<file path="config.mk">
export PLATFORM = ihp-sg13g2
export DESIGN_NAME = stream_ser_flat
export DESIGN_NICKNAME = d
export VERILOG_FILES = /design/src/rtl/stream_ser_if.sv /design/src/rtl/stream_ser.sv /design/src/flat_wrapper.sv
export SDC_FILE = /design/constraint.sdc
export NUM_CORES = 1
export LEC_CHECK = 0
export BUFFER_PORTS_ARGS = -buffer_cell sg13g2_buf_2
export CAP_MARGIN = 25
export CORE_MARGIN = 20
export CORE_UTILIZATION = 40
export DETAILED_ROUTE_END_ITERATION = 6
export GPL_TIMING_DRIVEN = 0
export HOLD_SLACK_MARGIN = 0.15
export PLACE_DENSITY = 0.74
export SETUP_SLACK_MARGIN = 0.3
export SYNTH_ARGS = -nofsm -noshare
export SYNTH_HDL_FRONTEND = slang
export SYNTH_SLANG_ARGS = --single-unit
</file>
<file path="constraint.sdc">
create_clock -name clk -period 2.9 [get_ports clk]
set_input_delay 0.29 -clock clk [delete_from_list [all_inputs] [get_ports clk]]
set_output_delay 0.29 -clock clk [all_outputs]
set_load 0.05 [all_outputs]
</file>
<file path="src/rtl/stream_ser_if.sv">
// ----------------------------------------------------------------------------
// stream_ser_if
//   Bundles the two req/ack links around the serialiser: the wide word link
//   coming from the upstream FIFO and the narrow beat link going out.
//
//   Handshake rule (both links): a transfer happens on a posedge where the
//   sender's req and the receiver's ack are both high. The sender keeps req
//   and its data (plus last_out on the beat link) stable until that edge. An
//   ack while req is low means nothing.
//
//   Parameters: dw = word width, sw = beat width.
//   Signals:
//     d_in     [dw]  word from upstream
//     req_in         upstream word valid
//     ack_in         serialiser can take the word this cycle
//     d_out    [sw]  current beat
//     req_out        beat valid
//     last_out       current beat is the final one of its word
//     ack_out        downstream consumes the beat this cycle
//   Modports: master = serialiser view, slave = environment view.
// ----------------------------------------------------------------------------
interface stream_ser_if #(
    parameter int dw = 32,
    parameter int sw = 8
);
    logic [dw-1:0] d_in;
    logic          req_in;
    logic          ack_in;
    logic [sw-1:0] d_out;
    logic          req_out;
    logic          last_out;
    logic          ack_out;

    modport master (
        input  d_in, req_in, ack_out,
        output ack_in, d_out, req_out, last_out
    );

    modport slave (
        output d_in, req_in, ack_out,
        input  ack_in, d_out, req_out, last_out
    );
endinterface

</file>
<file path="src/rtl/stream_ser.sv">
// ----------------------------------------------------------------------------
// stream_ser
//   Takes dw-bit words from a FIFO output and sends each as n = dw/sw beats
//   of sw bits on a req/ack link, flagging the final beat with last_out.
//   A new word is taken on the same edge the last beat of the previous word
//   leaves, so a steady stream runs at n beats per word with no idle cycle.
//
//   Build option: define STREAM_SER_MSB_FIRST_EN to send the most significant
//   beat first; default sends the least significant beat first. Handshake,
//   last_out and timing are the same either way.
//
//   Ports:
//     clk        clock, posedge
//     rst        synchronous reset, active-high
//     bus        stream_ser_if.master (word in / beat out links)
//     dbg_state  1 while a word is being sent (FSM state S_BUSY)
// ----------------------------------------------------------------------------
module stream_ser #(
    parameter int dw = 32,
    parameter int sw = 8
) (
    input  logic         clk,
    input  logic         rst,
    stream_ser_if.master bus,
    output logic         dbg_state
);
    localparam int n  = dw / sw;
    localparam int cw = (n > 1) ? $clog2(n) : 1;
    localparam int iw = (dw > 1) ? $clog2(dw) : 1;

    if ((dw % sw) != 0 || (dw / sw) < 2) begin : g_bad_param
        $error("stream_ser: dw must be a multiple of sw with dw/sw >= 2");
    end

    typedef enum logic {
        S_IDLE = 1'b0,
        S_BUSY = 1'b1
    } state_t;

    state_t        state, state_nxt;
    logic [dw-1:0] hold,  hold_nxt;
    logic [cw-1:0] cnt,   cnt_nxt;

    logic          busy;
    logic          beat_last;
    logic          beat_take;
    logic          word_take;
    logic [iw-1:0] base;

    assign busy      = (state == S_BUSY);
    assign beat_last = busy && (cnt == cw'(n - 1));
    assign beat_take = busy && bus.ack_out;
    // Ready when empty, or when the word in flight finishes on this edge.
    assign word_take = bus.req_in && bus.ack_in;

    always_comb begin
        bus.ack_in   = ~busy | (beat_take & beat_last);
        bus.req_out  = busy;
        bus.last_out = beat_last;
`ifdef STREAM_SER_MSB_FIRST_EN
        // Beat k starts at bit dw-sw-k*sw, i.e. hold[dw-1-k*sw -: sw].
        base = iw'(dw - sw) - iw'(cnt) * iw'(sw);
`else
        base = iw'(cnt) * iw'(sw);
`endif
        bus.d_out    = hold[base +: sw];
    end

    always_comb begin
        state_nxt = state;
        hold_nxt  = hold;
        cnt_nxt   = cnt;
        if (beat_take) begin
            if (beat_last) begin
                cnt_nxt   = '0;
                state_nxt = S_IDLE;
            end else begin
                cnt_nxt = cnt + cw'(1);
            end
        end
        // A word accepted on the last-beat edge overrides the return to idle.
        if (word_take) begin
            hold_nxt  = bus.d_in;
            cnt_nxt   = '0;
            state_nxt = S_BUSY;
        end
    end

    always_ff @(posedge clk) begin
        if (rst) begin
            state <= S_IDLE;
            hold  <= '0;
            cnt   <= '0;
        end else begin
            state <= state_nxt;
            hold  <= hold_nxt;
            cnt   <= cnt_nxt;
        end
    end

    assign dbg_state = busy;
endmodule
</file>
<file path="src/flat_wrapper.sv">
// flat-port wrapper written by rule: the top's interface ports become plain ports
module stream_ser_flat 
#(
    parameter int dw = 32,
    parameter int sw = 8
)
  (clk, rst, dbg_state, bus_d_in, bus_req_in, bus_ack_out, bus_ack_in, bus_d_out, bus_req_out, bus_last_out);
  stream_ser_if #(.dw(dw), .sw(sw)) bus_i ();
  input  logic clk;
  input  logic rst;
  output logic dbg_state;
  input wire logic [$bits(bus_i.d_in)-1:0] bus_d_in;
  input wire logic [$bits(bus_i.req_in)-1:0] bus_req_in;
  input wire logic [$bits(bus_i.ack_out)-1:0] bus_ack_out;
  output wire logic [$bits(bus_i.ack_in)-1:0] bus_ack_in;
  output wire logic [$bits(bus_i.d_out)-1:0] bus_d_out;
  output wire logic [$bits(bus_i.req_out)-1:0] bus_req_out;
  output wire logic [$bits(bus_i.last_out)-1:0] bus_last_out;
  assign bus_i.d_in = bus_d_in;
  assign bus_i.req_in = bus_req_in;
  assign bus_i.ack_out = bus_ack_out;
  assign bus_ack_in = bus_i.ack_in;
  assign bus_d_out = bus_i.d_out;
  assign bus_req_out = bus_i.req_out;
  assign bus_last_out = bus_i.last_out;
  stream_ser #(.dw(dw), .sw(sw)) u_core (.clk(clk), .rst(rst), .bus(bus_i), .dbg_state(dbg_state));
endmodule
</file>
<file path="ihp-sg13g2_excerpts/config.mk">
# From ihp-sg13g2/config.mk (excerpt)
# A value set with ?= is a default, which the design's own settings replace.
export DONT_USE_CELLS += \
sg13g2_lgcp_1 \
sg13g2_sighold \
sg13g2_slgcp_1 \
sg13g2_dfrbp_2
export CORE_MARGIN ?= 17.5
export PLACE_DENSITY ?= 0.65
export MIN_ROUTING_LAYER    ?= Metal2
export MAX_ROUTING_LAYER    ?= Metal5
</file>
<file path="ihp-sg13g2_excerpts/tech.lef">
# From ihp-sg13g2/lef/sg13g2_tech.lef (excerpt)
LAYER Metal1
  TYPE ROUTING ;
  DIRECTION HORIZONTAL ;
  PITCH 0.42 ;
  WIDTH 0.16 ;
END Metal1
LAYER Metal2
  TYPE ROUTING ;
  DIRECTION VERTICAL ;
  PITCH 0.48 ;
  WIDTH 0.20 ;
END Metal2
LAYER Metal3
  TYPE ROUTING ;
  DIRECTION HORIZONTAL ;
  PITCH 0.42 ;
  WIDTH 0.20 ;
END Metal3
LAYER Metal4
  TYPE ROUTING ;
  DIRECTION VERTICAL ;
  PITCH 0.48 ;
  WIDTH 0.20 ;
END Metal4
LAYER Metal5
  TYPE ROUTING ;
  DIRECTION HORIZONTAL ;
  PITCH 0.42 ;
  WIDTH 0.20 ;
END Metal5
# From ihp-sg13g2/lef/sg13g2_stdcell.lef (excerpt)
SITE CoreSite
  CLASS CORE ;
  SIZE 0.48 BY 3.78 ;
END CoreSite
</file>
<file path="ihp-sg13g2_excerpts/setRC.tcl">
# From ihp-sg13g2/setRC.tcl (excerpt)
# kohm/um and pF/um, for estimates until the routed wires are extracted.
set_layer_rc -layer Metal2 -resistance 2.53519E-03 -capacitance 1.69121E-04
set_layer_rc -layer Metal3 -resistance 1.54329E-03 -capacitance 1.82832E-04
set_layer_rc -layer Metal4 -resistance 6.31424E-04 -capacitance 1.66454E-04
set_layer_rc -layer Metal5 -resistance 6.84051E-04 -capacitance 8.57431E-05
set_wire_rc -signal -resistance 2.07259E-03 -capacitance 1.73072E-04
set_wire_rc -clock -resistance 2.48603E-03 -capacitance 1.44812E-04
</file>
<file path="ihp-sg13g2_excerpts/cells.lib">
/* An excerpt, not the whole library; the values are those that the flow read. Cells: for some kinds
   of gate, the type with the most instances after synthesis of the first run. Some cells of the
   worst setup path after synthesis of the first run are included. Some of that path's arcs have
   their delay table, in full. Where several tables fit an arc's edges, the slowest sets its delay;
   tables that set no delay on this path are left out. The other tables are samples, cut to their
   first index points. Everything else is left out. */
/* ihp-sg13g2/lib/sg13g2_stdcell_typ_1p20V_25C.lib */
library (sg13g2_stdcell_typ_1p20V_25C) {
  delay_model : table_lookup;
  capacitive_load_unit (1,pf);
  leakage_power_unit : "1pW";
  time_unit : "1ns";
  voltage_unit : "1V";
  nom_temperature : 25;
  nom_voltage : 1.2;
  operating_conditions (sg13g2_stdcell_typ_1p20V_25C) {
    process : 1;
    temperature : 25;
    voltage : 1.2;
  }
  power_lut_template (POWER_7x7ds1) {
    variable_1 : input_transition_time;
    variable_2 : total_output_net_capacitance;
  }
  lu_table_template (TIMING_DELAY_7x7ds1) {
    variable_1 : input_net_transition;
    variable_2 : total_output_net_capacitance;
  }
  power_lut_template (passive_POWER_7x1ds1) {
    variable_1 : input_transition_time;
  }
  cell (sg13g2_buf_2) {
    area : 9.072;
    pin (X) {
      direction : "output";
      function : "A";
      timing () {
        related_pin : "A";
        timing_sense : positive_unate;
        timing_type : combinational;
        cell_rise (TIMING_DELAY_7x7ds1) {
          index_1 ("0.0186, 0.0966, 0.174, 0.3294, 0.6408, 1.263, 2.5074");
          index_2 ("0.001, 0.0468, 0.078, 0.1296, 0.216, 0.36, 0.6");
          values ( \
            "0.0560683, 0.126202, 0.169967, 0.241918, 0.362315, 0.562233, 0.895548", \
            "0.0935084, 0.164723, 0.20844, 0.280341, 0.400506, 0.601202, 0.934418", \
            "0.117733, 0.190429, 0.234213, 0.306203, 0.42641, 0.626761, 0.960431", \
            "0.152792, 0.229717, 0.272788, 0.344359, 0.46425, 0.664215, 0.997503", \
            "0.200937, 0.287749, 0.330368, 0.401223, 0.520785, 0.719891, 1.05289", \
            "0.26609, 0.368462, 0.411913, 0.48229, 0.601108, 0.800279, 1.13212", \
            "0.354724, 0.48041, 0.528316, 0.600564, 0.719995, 0.917843, 1.24889" \
          );
        }
      }
    }
    pin (A) {
      direction : "input";
      capacitance : 0.00261926;
    }
  }
  cell (sg13g2_dfrbpq_1) {
    area : 48.9888;
    cell_leakage_power : 510.516;
    pin (Q) {
      direction : "output";
      function : "IQ";
    }
    pin (CLK) {
      direction : "input";
      capacitance : 0.00276968;
      internal_power () {
        rise_power (passive_POWER_7x1ds1) {
          index_1 ("0.0186, 0.0966");
          values ( \
            "0.0110468, 0.0106605" \
          );
        }
      }
    }
    pin (D) {
      direction : "input";
      capacitance : 0.00141962;
    }
    pin (RESET_B) {
      direction : "input";
      capacitance : 0.00508666;
    }
    ff (IQ,IQN) {
      clear : "RESET_B'";
      clocked_on : "CLK";
      next_state : "D";
    }
  }
  cell (sg13g2_mux2_1) {
    area : 18.144;
    cell_leakage_power : 246.339;
    pin (X) {
      direction : "output";
      function : "(!S*A0)+(S*A1)";
    }
    pin (A0) {
      direction : "input";
      capacitance : 0.00278055;
    }
    pin (A1) {
      direction : "input";
      capacitance : 0.00288461;
    }
    pin (S) {
      direction : "input";
      capacitance : 0.00505031;
    }
  }
  cell (sg13g2_mux4_1) {
    area : 38.1024;
    pin (X) {
      direction : "output";
      function : "(A0*(!S0*!S1))+(A1*(S0*!S1))+(A2*(!S0*S1))+(A3*(S0*S1))";
      timing () {
        related_pin : "S0";
        timing_sense : negative_unate;
        timing_type : combinational;
        when : "(A2 * !A3 * S1)";
        cell_fall (TIMING_DELAY_7x7ds1) {
          index_1 ("0.0186, 0.0966, 0.174, 0.3294, 0.6408, 1.263, 2.5074");
          index_2 ("0.001, 0.0234, 0.039, 0.0648, 0.108, 0.18, 0.3");
          values ( \
            "0.194835, 0.275779, 0.316005, 0.376246, 0.473544, 0.633285, 0.898353", \
            "0.234428, 0.315231, 0.355565, 0.416041, 0.513167, 0.672991, 0.938279", \
            "0.259685, 0.3404, 0.380296, 0.440952, 0.538142, 0.697789, 0.963171", \
            "0.296848, 0.377372, 0.417106, 0.477745, 0.574825, 0.734406, 0.999884", \
            "0.352369, 0.433161, 0.472763, 0.533236, 0.630368, 0.789764, 1.05485", \
            "0.432988, 0.514317, 0.554269, 0.61458, 0.711835, 0.871289, 1.13639", \
            "0.545097, 0.628162, 0.66899, 0.729649, 0.827378, 0.987331, 1.25271" \
          );
        }
      }
    }
    pin (A0) {
      direction : "input";
      capacitance : 0.0027824;
    }
    pin (A1) {
      direction : "input";
      capacitance : 0.00275974;
    }
    pin (A2) {
      direction : "input";
      capacitance : 0.00278105;
    }
    pin (A3) {
      direction : "input";
      capacitance : 0.00284281;
    }
    pin (S0) {
      direction : "input";
      capacitance : 0.00824878;
    }
    pin (S1) {
      direction : "input";
      capacitance : 0.00501805;
    }
  }
  cell (sg13g2_nor2b_1) {
    area : 9.072;
    cell_leakage_power : 130.258;
    pin (Y) {
      direction : "output";
      function : "!(A+!B_N)";
      internal_power () {
        related_pin : "B_N";
        rise_power (POWER_7x7ds1) {
          index_1 ("0.0186, 0.0966, 0.174");
          index_2 ("0.001, 0.0234");
          values ( \
            "0.00436584, 0.0045332", \
            "0.00426615, 0.00448037", \
            "0.00423278, 0.00442954" \
          );
        }
      }
    }
    pin (A) {
      direction : "input";
      capacitance : 0.00292348;
    }
    pin (B_N) {
      direction : "input";
      capacitance : 0.00226593;
    }
  }
}
</file>
### Yosys cells after proc, flatten, opt, wreduce, memory -nomap -nowiden

Index checks and enable logic that the tools add are counted.

| word-level totals | value |
|---|---|
| register bits after elaboration | 35 |
| input port bits | 36 |
| output and inout bits | 12 |
| logic and storage cells | 20 |

| operators by class | value |
|---|---|
| add/sub/neg operators | 1 |
| equal/unequal tests | 1 |
| shifts and indexed selects | 1 |
| multiplexer cells | 4 |
| bitwise gates (word level) | 3 |
| reduce and logical (&&, ||, !) cells | 7 |

Operators by type and width:

| cell | number |
|---|---|
| 32-bit by 6-bit indexed part select with 8-bit output | 1 |
| 2-bit nonzero test | 2 |
| 1-bit logical AND | 3 |
| 1-bit 2-to-1 mux | 3 |
| 2-bit by 1-bit adder with 2-bit output, second input constant | 1 |
| 2-bit equality test, second input constant | 1 |
| 2-bit 2-to-1 mux | 1 |
| 2-bit AND reduction | 1 |
| 2-bit OR reduction | 1 |
| 1-bit AND | 1 |
| 1-bit inverter | 1 |
| 1-bit bitwise OR | 1 |

### Depth between registers and ports, before layout

Gate-level depths: netlist of the first run.

| depth | value |
|---|---|
| depth in word-level cells | 7 |
| gate-level depth with buffers | 5 |
| depth with buffers taken out | 3 |

### Worst setup path after synthesis of the first run

No wires, ideal clock.

| path | value |
|---|---|
| path kind | register to output |
| start | register u_core.cnt[0] |
| end | output bus_d_out[0] |
| arrival | 0.817 ns |
| required time | 2.610 ns |
| setup slack | 1.793 ns |
| cell stages (with the launch flop) | 3 |
| path buffers | 1 |
| cell sequence | dfrbpq_1 > buf_2 > mux4_1 |

| between the ends | value |
|---|---|
| cells in the longest elaborated chain, start to end | 1 |

Ends and longest elaborated chain:

| item | RTL line | text |
|---|---|---|
| start: declaration | stream_ser.sv:42 | `logic [cw-1:0] cnt, cnt_nxt;` |
| start signal: assignment | stream_ser.sv:97 | `cnt <= cnt_nxt;` |
| 32-bit by 6-bit indexed part select with 8-bit output | stream_ser.sv:66 | `bus.d_out = hold[base +: sw];` |
| end: declaration | flat_wrapper.sv:16 | `output wire logic [$bits(bus_i.d_out)-1:0] bus_d_out;` |

Every way passes these cells.

### Final worst setup path of the first run

Same ends and word-level chain as after synthesis.

### Use of the excerpt's cells after synthesis of the first run

Cells by type:

| cell type | number | total area (um^2) |
|---|---|---|
| nor2b_1 | 65 | 589.7 |
| dfrbpq_1 | 35 | 1,714.6 |
| mux2_1 | 32 | 580.6 |
| mux4_1 | 8 | 304.8 |
| buf_2 | 3 | 27.2 |
| types not in the excerpt (13) | 28 | 283.0 |
| all cells | 171 | 3,500.0 |

### Cell delays on the worst setup path before layout of the first run

No wires, ideal clock.

| start of the path | value |
|---|---|
| path kind | register to output |
| launch clock arrival | 0.0000 ns |

Arcs:

| cell type | arc | edge in and out | slew at the input (ns) | fanout | load (pF) | cell delay (ns) | arrival at the output (ns) |
|---|---|---|---|---|---|---|---|
| dfrbpq_1 | CLK to Q | rise to rise | 0.0000 | 5 | 0.0214 | 0.2068 | 0.2068 |
| buf_2 | A to X | rise to rise | 0.0956 | 10 | 0.0769 | 0.2065 | 0.4133 |
| mux4_1 | S0 to X | rise to fall | 0.1651 | 1 | 0.0500 | 0.4033 | 0.8166 |

| at the end point | value |
|---|---|
| arrival | 0.8166 ns |
| required time | 2.6100 ns |
| setup slack | 1.7934 ns |

==> impl_results.md, run 1 <==
- Status: complete, no violations
- Min-Delay Path Class: in2reg
- Reg clk slew, reported paths: ~40 ps
- I/O Buffers: 46
- Switching share of total power: around 18%
- Tcrit/Tclk final: approximately 60%
- Leakage: 275 nW
- Die width: between 100 and 150 microns
- Pre-antenna DRT Iters: 4
- Drt total wl: 7230 microns
- Routed Antenna Nets: 0
- Sequential power share: ~64%
- Crit path DAT: 1430 ps
- Share of layout cells above drive strength 1: between 20% and 30%
- Vias in the first global route: 1593
- Area leader, netlist: dfrbpq_1
- RSZ-0062 raised after global routing: no
- Drt initial violations: between 60 and 70
- # hold bufs at CTS: 0
- Final Hold Viols: 0
- FF-to-FF path depth: 5
- Final Skew: around 4.3 ps
- Synthesized area: about 3500 sq um
- Top cell type's share of synthesized area: 49.0%
- Sw Pwr: roughly 0.20 mW
- Synthesis-to-finish area growth: 26.2%
- Worst-skew pair later-pin latency: about 220 ps
- Ys Warns: 1
- CP max FO: 8
- CTS tree: done
- MaxCap Viol Count: 0
- Pin count of the biggest net entering global routing: 9
- Yosys reg bits: 35
- Syn avg cell area: just over 20 sq um
- CP endpoint kind: primary output
- Final setup violation count: 0
- Slew margin rel.: roughly 84%
- Hold wc startpoint: bus_req_in
- Setup ws final: around 1200 ps
- Post-CTS Setup Inserts: 0
- Post-detail-place hpwl: between 5000 and 6000 microns
- IR drop worst, VDD: 1.61 mV
- Residual DRC: 0
- Reg2Reg Setup Slack: roughly 1500 ps
- Placed cell area: 4260 sq um
- Startpoint class of the critical path: flip-flop
- Max-fanout violation count: 0
- FF-to-FF Start: u_core.cnt[0]
- Area of the die: around 18000 sq um
- CP Data Required Time: about 2600 ps
- CTS HTree Levels: 3
- Total CTS buffers: 9
- Pwr Density: between 200 and 250 nW/um^2
- Resize count post-CTS: 0
- Synth cell types: 18
- Clk network pwr share: between 20 and 25%
- Nets@finish: a little over 300
- Number of fill cells in the layout: 480
- # Taps: 0
- Die H: around 130 microns
- Combinational share of power: 13.9%
- Starting Density: 41.4%
- Clock Tree Buf Depth: 2
- Register area share after synthesis: between 40% and 50%
- Initial antenna violation count: 0
- Hold Path Depth: 3
- Synthesized instance count: 171
- Routed vias: 1481
- Core area: around 8400 sq um
- Wire length per cell: approximately 26 microns
- Reg2reg end: u_core.hold[20]
- Final GP Congestion: slightly below 0.5
- Root buf cell: buf_4
- Worst hold endpoint: u_core.bus.req_out
- Setup TNS: 0 ps
- Synth top area cells: dfrbpq_1 49%, nor2b_1 17%, mux2_1 17%
- Final instance area: approximately 4400 sq um
- Row count: 24
- Tot GR Track Use: between 5 and 6%
- Pint: 0.888 mW
- Global-route wire length before repair: approximately 11000 microns
- Final Max Tran Viols: 0
- IO Pins: 48
- Fin crit period: around 1700 ps
- Worst-Margin Slew: 401 ps
- Clock Sinks: 35
- Dpl ws: between 1000 and 1500 ps
- # diodes: 0
- Total gr overflow: 0
- Vias/cell: roughly 5.3
- Fmax: between 500 and 600 MHz
- Critical path class: reg2out
- Hold_ws: 275 ps
-- layout make-up --
| type | instances | area (sq um) | area share (%) |
|---|---|---|---|
| inverters | 2 | 10.9 | 0.247 |
| clock inverters | 5 | 27.2 | 0.616 |
| plain buffers | 14 | 156 | 3.53 |
| repair buffers | 59 | 512 | 11.6 |
| multi-input cells | 119 | 1610 | 36.5 |
| tie cells | 35 | 254 | 5.75 |
| flip-flops and latches | 35 | 1710 | 38.8 |
| clock buffers | 9 | 131 | 2.96 |
-- worst max path at each step --
stage,startpoint,to,slack (ps),cells after the start
2_1_floorplan,u_core.cnt[0],bus_d_out[0],1790,2
3_3_place_gp,u_core.cnt[0],bus_d_out[0],1660,3
3_5_place_dp,u_core.cnt[0],bus_d_out[0],1410,4
4_1_cts,u_core.cnt[0],bus_d_out[0],1160,4
5_1_grt,u_core.cnt[0],bus_d_out[0],1090,4
6_report,u_core.cnt[0],bus_d_out[0],1180,4
-- stage by stage --
| stage | utilization, % | instances | power, mW |
|---|---|---|---|
| 2_1_floorplan | - | 205 | 0.807 |
| 3_3_place_gp | 49.3 | 251 | 0.845 |
| 3_5_place_dp | 50.4 | 264 | 0.854 |
| 4_1_cts | 52.3 | 278 | 1.09 |
| 5_1_grt | 52.3 | 278 | 1.12 |
| 6_report | 52.3 | 278 | 1.09 |
-- cell families (layout without fill, tap and decap cells) --
family / Yosys count / after routing / share of synthesized area (%)
flops: 35 / 35 / 49.0
simple gates: 74 / 74 / 19.1
compound gates: 5 / 5 / 1.61
other cells: 1 / 35 / 0.207
mux: 40 / 40 / 25.3
buf+inv: 16 / 89 / 4.77
-- power by group through the flow --
stage	clock network, mW	registers, mW	logic (mW)
2_1_floorplan	0	0.702	0.106
3_3_place_gp	0	0.703	0.142
3_5_place_dp	0	0.703	0.151
4_1_cts	0.241	0.696	0.152
5_1_grt	0.260	0.697	0.161
6_report	0.239	0.695	0.151
-- worst max-delay path: stages (launching register included) --
cell and delay [ps]:
dfrbpq_1 250, buf_2 120, buf_1 330, mux4_1 340
buf_2 150
-- registers in the layout (all words and copies together), names as in the netlist --
signal	cells
u_core.hold	32
u_core.cnt	2
u_core.bus.req_out	1
-- cells in the mapped netlist, drive strengths merged --
master / instances
nand3b: 1
a221oi: 1
o21ai: 1
nor2: 2
nand2: 3
a21oi: 3
nor2b: 65
inv: 2
dfrbpq: 35
mux4: 8
and3: 1
tiehi: 1
nand3: 2
buf: 14
mux2: 32
-- placed cells by master, fill, tap and decap left out, types with 2 or more instances in the layout --
cell type,netlist,final
buf_8,3,3
mux2_1,32,32
mux4_1,8,8
nand3_1,2,2
inv_1,2,7
a21oi_1,2,2
buf_4,0,9
nand2_1,3,3
nor2_1,2,2
dfrbpq_1,35,35
nor2b_1,65,65
buf_1,8,21
buf_2,3,49
tiehi,1,35
-- routing by layer --
metal / vias up / routed length (microns) / track usage (%)
Metal1: 786 / - / -
Metal2: 661 / 3910 / 15.0
Metal3: 34 / 3170 / 9.04
Metal4: 0 / 145 / 0
Metal5: - / 0 / 0
No activity file was read; power rests on OpenSTA's default activity.
==> run 2, diff against run 1 <==
==> constraint.sdc (replaced) <==
create_clock -name clk -period 1.7 [get_ports clk]
set_input_delay 0.17 -clock clk [delete_from_list [all_inputs] [get_ports clk]]
set_output_delay 0.17 -clock clk [all_outputs]
set_load 0.05 [all_outputs]
==> run 2 against run 1 <==
Hold slack worse by 100 ps. First-iteration DRC count grew 9.1%. Final cell count grew 0.36%. Total power rose by 71%. Largest power group unchanged. Highest routed layer unchanged.
==> impl_results.md, run 2 (synthesis gave the netlist of run 1 again) <==
- Status: complete, no violations
- Residual DRC: 0
- Routed Antenna Nets: 0
- Synthesis-to-finish area growth: 27.1%
- I/O Buffers: 46
- Final Max Tran Viols: 0
- Hold Path Depth: 3
- Routed vias: roughly 1500
- Core area: around 8400 sq um
- Reg clk slew, reported paths: 40 ps
- Min-Delay Path Class: in2reg
- Worst-skew pair later-pin latency: approximately 220 ps
- MaxCap Viol Count: 0
- Die H: between 100 and 150 microns
- Metal4 Resource Use GR: 0%
- FF-to-FF path depth: 5
- Final setup violation count: 0
- Row count: 24
- Commonest non-fill, non-tap cell in the layout: nor2b_1
- Metal2 Usage GRT: ~15%
- Fmax: between 700 and 800 MHz
- Post-CTS Setup Inserts: 0
- Critical-path cell list: buf_2 > buf_4 > mux4_1 > buf_2
- Vias/cell: around 5.4
- Fin crit period: 1310 ps
- Vias in the first global route: between 1500 and 2000
- Tcrit/Tclk final: 77.1%
- Largest delay share family, worst path: buffers and inverters
- Initial antenna violation count: 0
- Post-detail-place hpwl: between 5000 and 6000 microns
- Global-route wire length before repair: around 11000 microns
- Root buf cell: buf_4
- Fin util: 52.6%
- Final GP Congestion: between 0.4 and 0.5
- Register area: 1720 sq um
- Clock Tree Buf Depth: 2
- Clock Sinks: 35
- # diodes: 0
- IR drop worst, VDD: roughly 2.7 mV
- Worst path most repeated cell: buf_2
- CP max FO: 8
- Drt total wl: slightly above 7000 microns
- CP Depth: 4
- Setup TNS: 0 ps
- Final Power: about 1.9 mW
- Share of layout cells above drive strength 1: around a quarter
- Slew margin rel.: between 80% and 90%
- Multi-input logic area: approximately 1600 sq um
- CP Data Required Time: approximately 1500 ps
- CP bufs+invs: 3
- CP endpoint kind: primary output
- Pre-antenna DRT Iters: 4
- Worst-Margin Slew: 272 ps
- CTS HTree Levels: 3
- Pwr Density: around 420 nW/um^2
- RSZ-0062 raised after global routing: no
- Wire length per cell: about 26 microns
- Total gr overflow: 0
- Drt initial violations: 72
- GR peak layer: Metal2
- Nets@finish: 312
- IO Pins: 48
- Max-fanout violation count: 0
- Die width: approximately 130 microns
- Post-route insts no fill: 279
- Crit path DAT: about 1100 ps
- Critical path class: reg2out
- Dpl ws: ~330 ps
- Most frequent cells in the layout: 65 x nor2b_1, 52 x buf_2, 35 x tiehi
- Total CTS buffers: 9
- Startpoint class of the critical path: flip-flop
- Number of fill cells in the layout: 475
- Setup ws final: between 300 and 400 ps
- Crit path max-delay cell type: mux4_1
- Area of the die: approximately 18000 sq um
- Pin count of the biggest net entering global routing: 9
- Starting Density: ~41%
- Metal3 usage: 9.04%
- Placed cell area: ~4300 sq um
- Tot GR Track Use: 5.83%
- Leakage: about 270 nW
- Final instance area: 4450 sq um
- CTS tree: done
- Hold_ws: roughly 170 ps
- # Taps: 0
- Biggest register: u_core.hold
- Final Skew: ~4.6 ps
- Placed cell count: between 200 and 300
- Worst path max stage delay: about 270 ps
- Largest register FFs: 32
- Final Hold Viols: 0
[run 2: changes by cell type in the layout (fill, tap and decap cells not counted)]
cell	previous run	this run
buf_1	21	17
buf_2	49	52
buf_4	9	10
dfrbpq_1	35	34
dfrbpq_2	0	1
dlygate4sd3_1	0	1
[run 2: report_power, final]
| part | switching, mW | internal [mW] |
|---|---|---|
| clock | 0.202 | 0.203 |
| sequential | 0.0155 | 1.17 |
| combinational | 0.117 | 0.144 |
[run 2: path summary, 6_finish.rpt]
path / start / end / slack, ps
max reg2reg: u_core.cnt[0] / u_core.hold[20] / 490
max: u_core.cnt[0] / bus_d_out[0] / 390
min: bus_ack_out / u_core.cnt[1] / 170
min reg2reg: u_core.cnt[0] / u_core.cnt[1] / 360
[run 2: what timing repair did]
| item | 4_1_cts | 5_1_grt |
|---|---|---|
| resized for setup | 2 | 4 |
| pin swaps | 0 | 0 |
| hold buffers | 1 | 0 |
| setup endpoints to repair | 8 | 27 |
| endpoints found under the hold margin | 1 | 0 |
[run 2: worst reg2reg max path, stage by stage (launching register included)]
cell and delay [ps]:
dfrbpq_2 230, nand3_1 130, a21oi_2 240, buf_8 140, buf_2 160, mux2_1 200
[run 2: metal layers]
layer   wire [microns]  up-vias
Metal1               -      790
Metal2            3850      666
Metal3            3190       50
Metal4             220        0
Metal5               0        -
[run 2: final cells by class]
cell class	instances	area share, %
Multi-Input combinational cell	119	36.2
Tie cell	35	5.71
Buffer	14	3.51
Sequential cell	35	38.6
Timing Repair Buffer	60	12.2
Inverter	2	0.245
Clock buffer	9	2.94
Clock inverter	5	0.612
==> run 3, diff against run 2 <==
--- a/config.mk
+++ b/config.mk
@@ -12,7 +12,7 @@
 export DETAILED_ROUTE_END_ITERATION = 6
 export GPL_TIMING_DRIVEN = 0
 export HOLD_SLACK_MARGIN = 0.15
-export PLACE_DENSITY = 0.74
+export PLACE_DENSITY = 0.77
 export SETUP_SLACK_MARGIN = 0.3
 export SYNTH_ARGS = -nofsm -noshare
 export SYNTH_HDL_FRONTEND = slang
==> constraint.sdc (replaced) <==
create_clock -name clk -period 1.13 [get_ports clk]
set_input_delay 0.113 -clock clk [delete_from_list [all_inputs] [get_ports clk]]
set_output_delay 0.113 -clock clk [all_outputs]
set_load 0.05 [all_outputs]
==> run 3 against run 2 <==
Highest routed layer unchanged. Final cell count increased by 18%. Critical endpoint is now u_core.hold[13]. Via count up 9.6%. First-iteration DRC count up 57%. Global-route usage is 1.0 points higher. Count of clock-buffer cells in the layout is the same. Sequential power increased by 50%. Largest cell class is now non-clock buffers.
==> impl_results.md, run 3 (synthesis gave the netlist of run 1 again) <==
- Global-route wire length before repair: around 13000 microns
- Share of layout cells above drive strength 1: 24.0%
- CP Data Required Time: around 1300 ps
- Startpoint class of the critical path: flip-flop
- Total CTS buffers: 9
- CP max FO: 8
- Area of the die: between 15000 and 20000 sq um
- Commonest non-fill, non-tap cell in the layout: nor2b_1
- RSZ-0062 raised after global routing: yes
- WL Metal4: around 330 microns
- Worst-Margin Slew: 213 ps
- Fin crit period: between 1000 and 1500 ps
- CTS tree: done
- Drt initial violations: approximately 110
- Multi-input logic area: ~1600 sq um
- Final Hold Viols: 0
- Critical path class: reg2reg
- Status: complete, no violations
- GR peak layer: Metal2
- Die width: 134 microns
- MaxCap Viol Count: 0
- Metal4 Resource Use GR: less than 1%
- Routed Antenna Nets: 0
- Metal3 usage: a little under a tenth
- WL Metal3: 3370 microns
- Nets@finish: roughly 360
- CP endpoint kind: flip-flop
- Max-fanout violation count: 0
- Tot GR Track Use: under 10%
- Most frequent cells in the layout: 65 x nor2b_1, 41 x buf_2, 35 x dlygate4sd3_1, 35 x tiehi, 33 x dfrbpq_1
- Reg2Reg Setup Slack: roughly 27 ps
- Total gr overflow: 0
- Pwr Density: 543 nW/um^2
- Final Max Tran Viols: 0
- Wire length per cell: approximately 27 microns
- CTS HTree Levels: 3
- Dpl ws: -181 ps
- Fmax: 907 MHz
- IR drop worst, VDD: between 3 and 4 mV
- Sw Pwr: between 0.5 and 0.6 mW
- IO Pins: 48
- DRT Metal2 WL: 5040 microns
- Leakage: 239 nW
- Initial antenna violation count: 0
- Tcrit/Tclk final: 97.6%
- Final Power: about 3.0 mW
- Core area: between 8000 and 9000 sq um
- Final Skew: a little under 5 ps
- Combinational share of power: 18.9%
- Crit path DAT: 1220 ps
- Final GP Congestion: 0.501
- Setup ws final: approximately 27 ps
- Metal2 Usage GRT: 19.5%
- Row count: 24
- Post-detail-place hpwl: around 5600 microns
- Clock Sinks: 35
- Sequential power share: 60.0%
- Residual DRC: 0
- Number of fill cells in the layout: 390
- Die H: around 130 microns
- Largest register FFs: 32
- Slew margin rel.: between 90% and 100%
- Synthesis-to-finish area growth: 56.8%
- Clock Tree Buf Depth: 2
- Vias/cell: between 5 and 6
- Starting Density: around two fifths
- I/O Buffers: 46
- Switching share of total power: a little under a fifth
- Root buf cell: buf_4
- Routed vias: ~1700
- Pin count of the biggest net entering global routing: 9
- Vias in the first global route: approximately 1700
- # Taps: 0
- Reg clk slew, reported paths: 40 ps
- Biggest register: u_core.hold
- Drt total wl: a little under 9000 microns
- Min-Delay Path Class: in2reg
- Clk network pwr share: approximately a fifth
- Register area: 1720 sq um
- Final setup violation count: 0
- Worst-skew pair later-pin latency: ~230 ps
- Pre-antenna DRT Iters: 4
- # diodes: 0
- Fin util: between 60 and 70%
- Pint: approximately 2.4 mW
-- run 3: timing repair --
item                                   4_1_cts  5_1_grt
resized for setup                           46        3
setup buffers                               13        3
gates cloned                                 0        0
endpoints found under the hold margin       34        1
hold buffers                                34        1
setup endpoints to repair                   42       43
pin swaps                                    2        3
-- run 3: final timing paths --
check,start,to,cells after the start
setup reg to reg,u_core.cnt[0],u_core.hold[13],6
hold / removal,bus_ack_out,u_core.cnt[0],4
setup / recovery,u_core.cnt[0],u_core.hold[13],6
hold reg to reg,u_core.hold[1],u_core.hold[1],2
-- run 3: area by class of cell --
| type | instances | share of cell area [%] |
|---|---|---|
| tie | 35 | 4.63 |
| sequential | 35 | 31.3 |
| clock buffer | 9 | 2.38 |
| clock inverter | 5 | 0.496 |
| inverter | 2 | 0.198 |
| buffer | 14 | 3.41 |
| timing repair buffer | 110 | 28.0 |
| multi-input combinational | 119 | 29.5 |
-- run 3: power groups by stage --
stage / registers [mW] / clock network (mW) / logic, mW
after floorplan: 1.80 / 0 / 0.271
after global placement: 1.81 / 0 / 0.363
after detailed placement: 1.81 / 0 / 0.386
after CTS: 1.79 / 0.635 / 0.540
after global routing: 1.79 / 0.699 / 0.591
final: 1.79 / 0.628 / 0.562
-- run 3: layer usage --
metal / up-vias / part of all wire (%)
Metal4: 0 / 3.7
Metal1: 887 / -
Metal5: - / 0
Metal2: 724 / 58
Metal3: 40 / 39
-- run 3: worst max-delay path, cell delays in order (launching register included) --
cell and delay (ps):
dfrbpq_2 210, buf_2 90, nand3_1 110, a21oi_2 200
buf_8 130, buf_16 80, mux2_1 160
-- run 3: through the flow --
stage	std cells	area [sq um]	setup TNS, ps	hold WS (ps)
after floorplan	205	3750	0	232
after global placement	251	4170	0	318
after detailed placement	264	4270	-4700	340
after CTS	325	5420	0	151
after global routing	329	5490	-68.0	234
final	329	5490	0	236
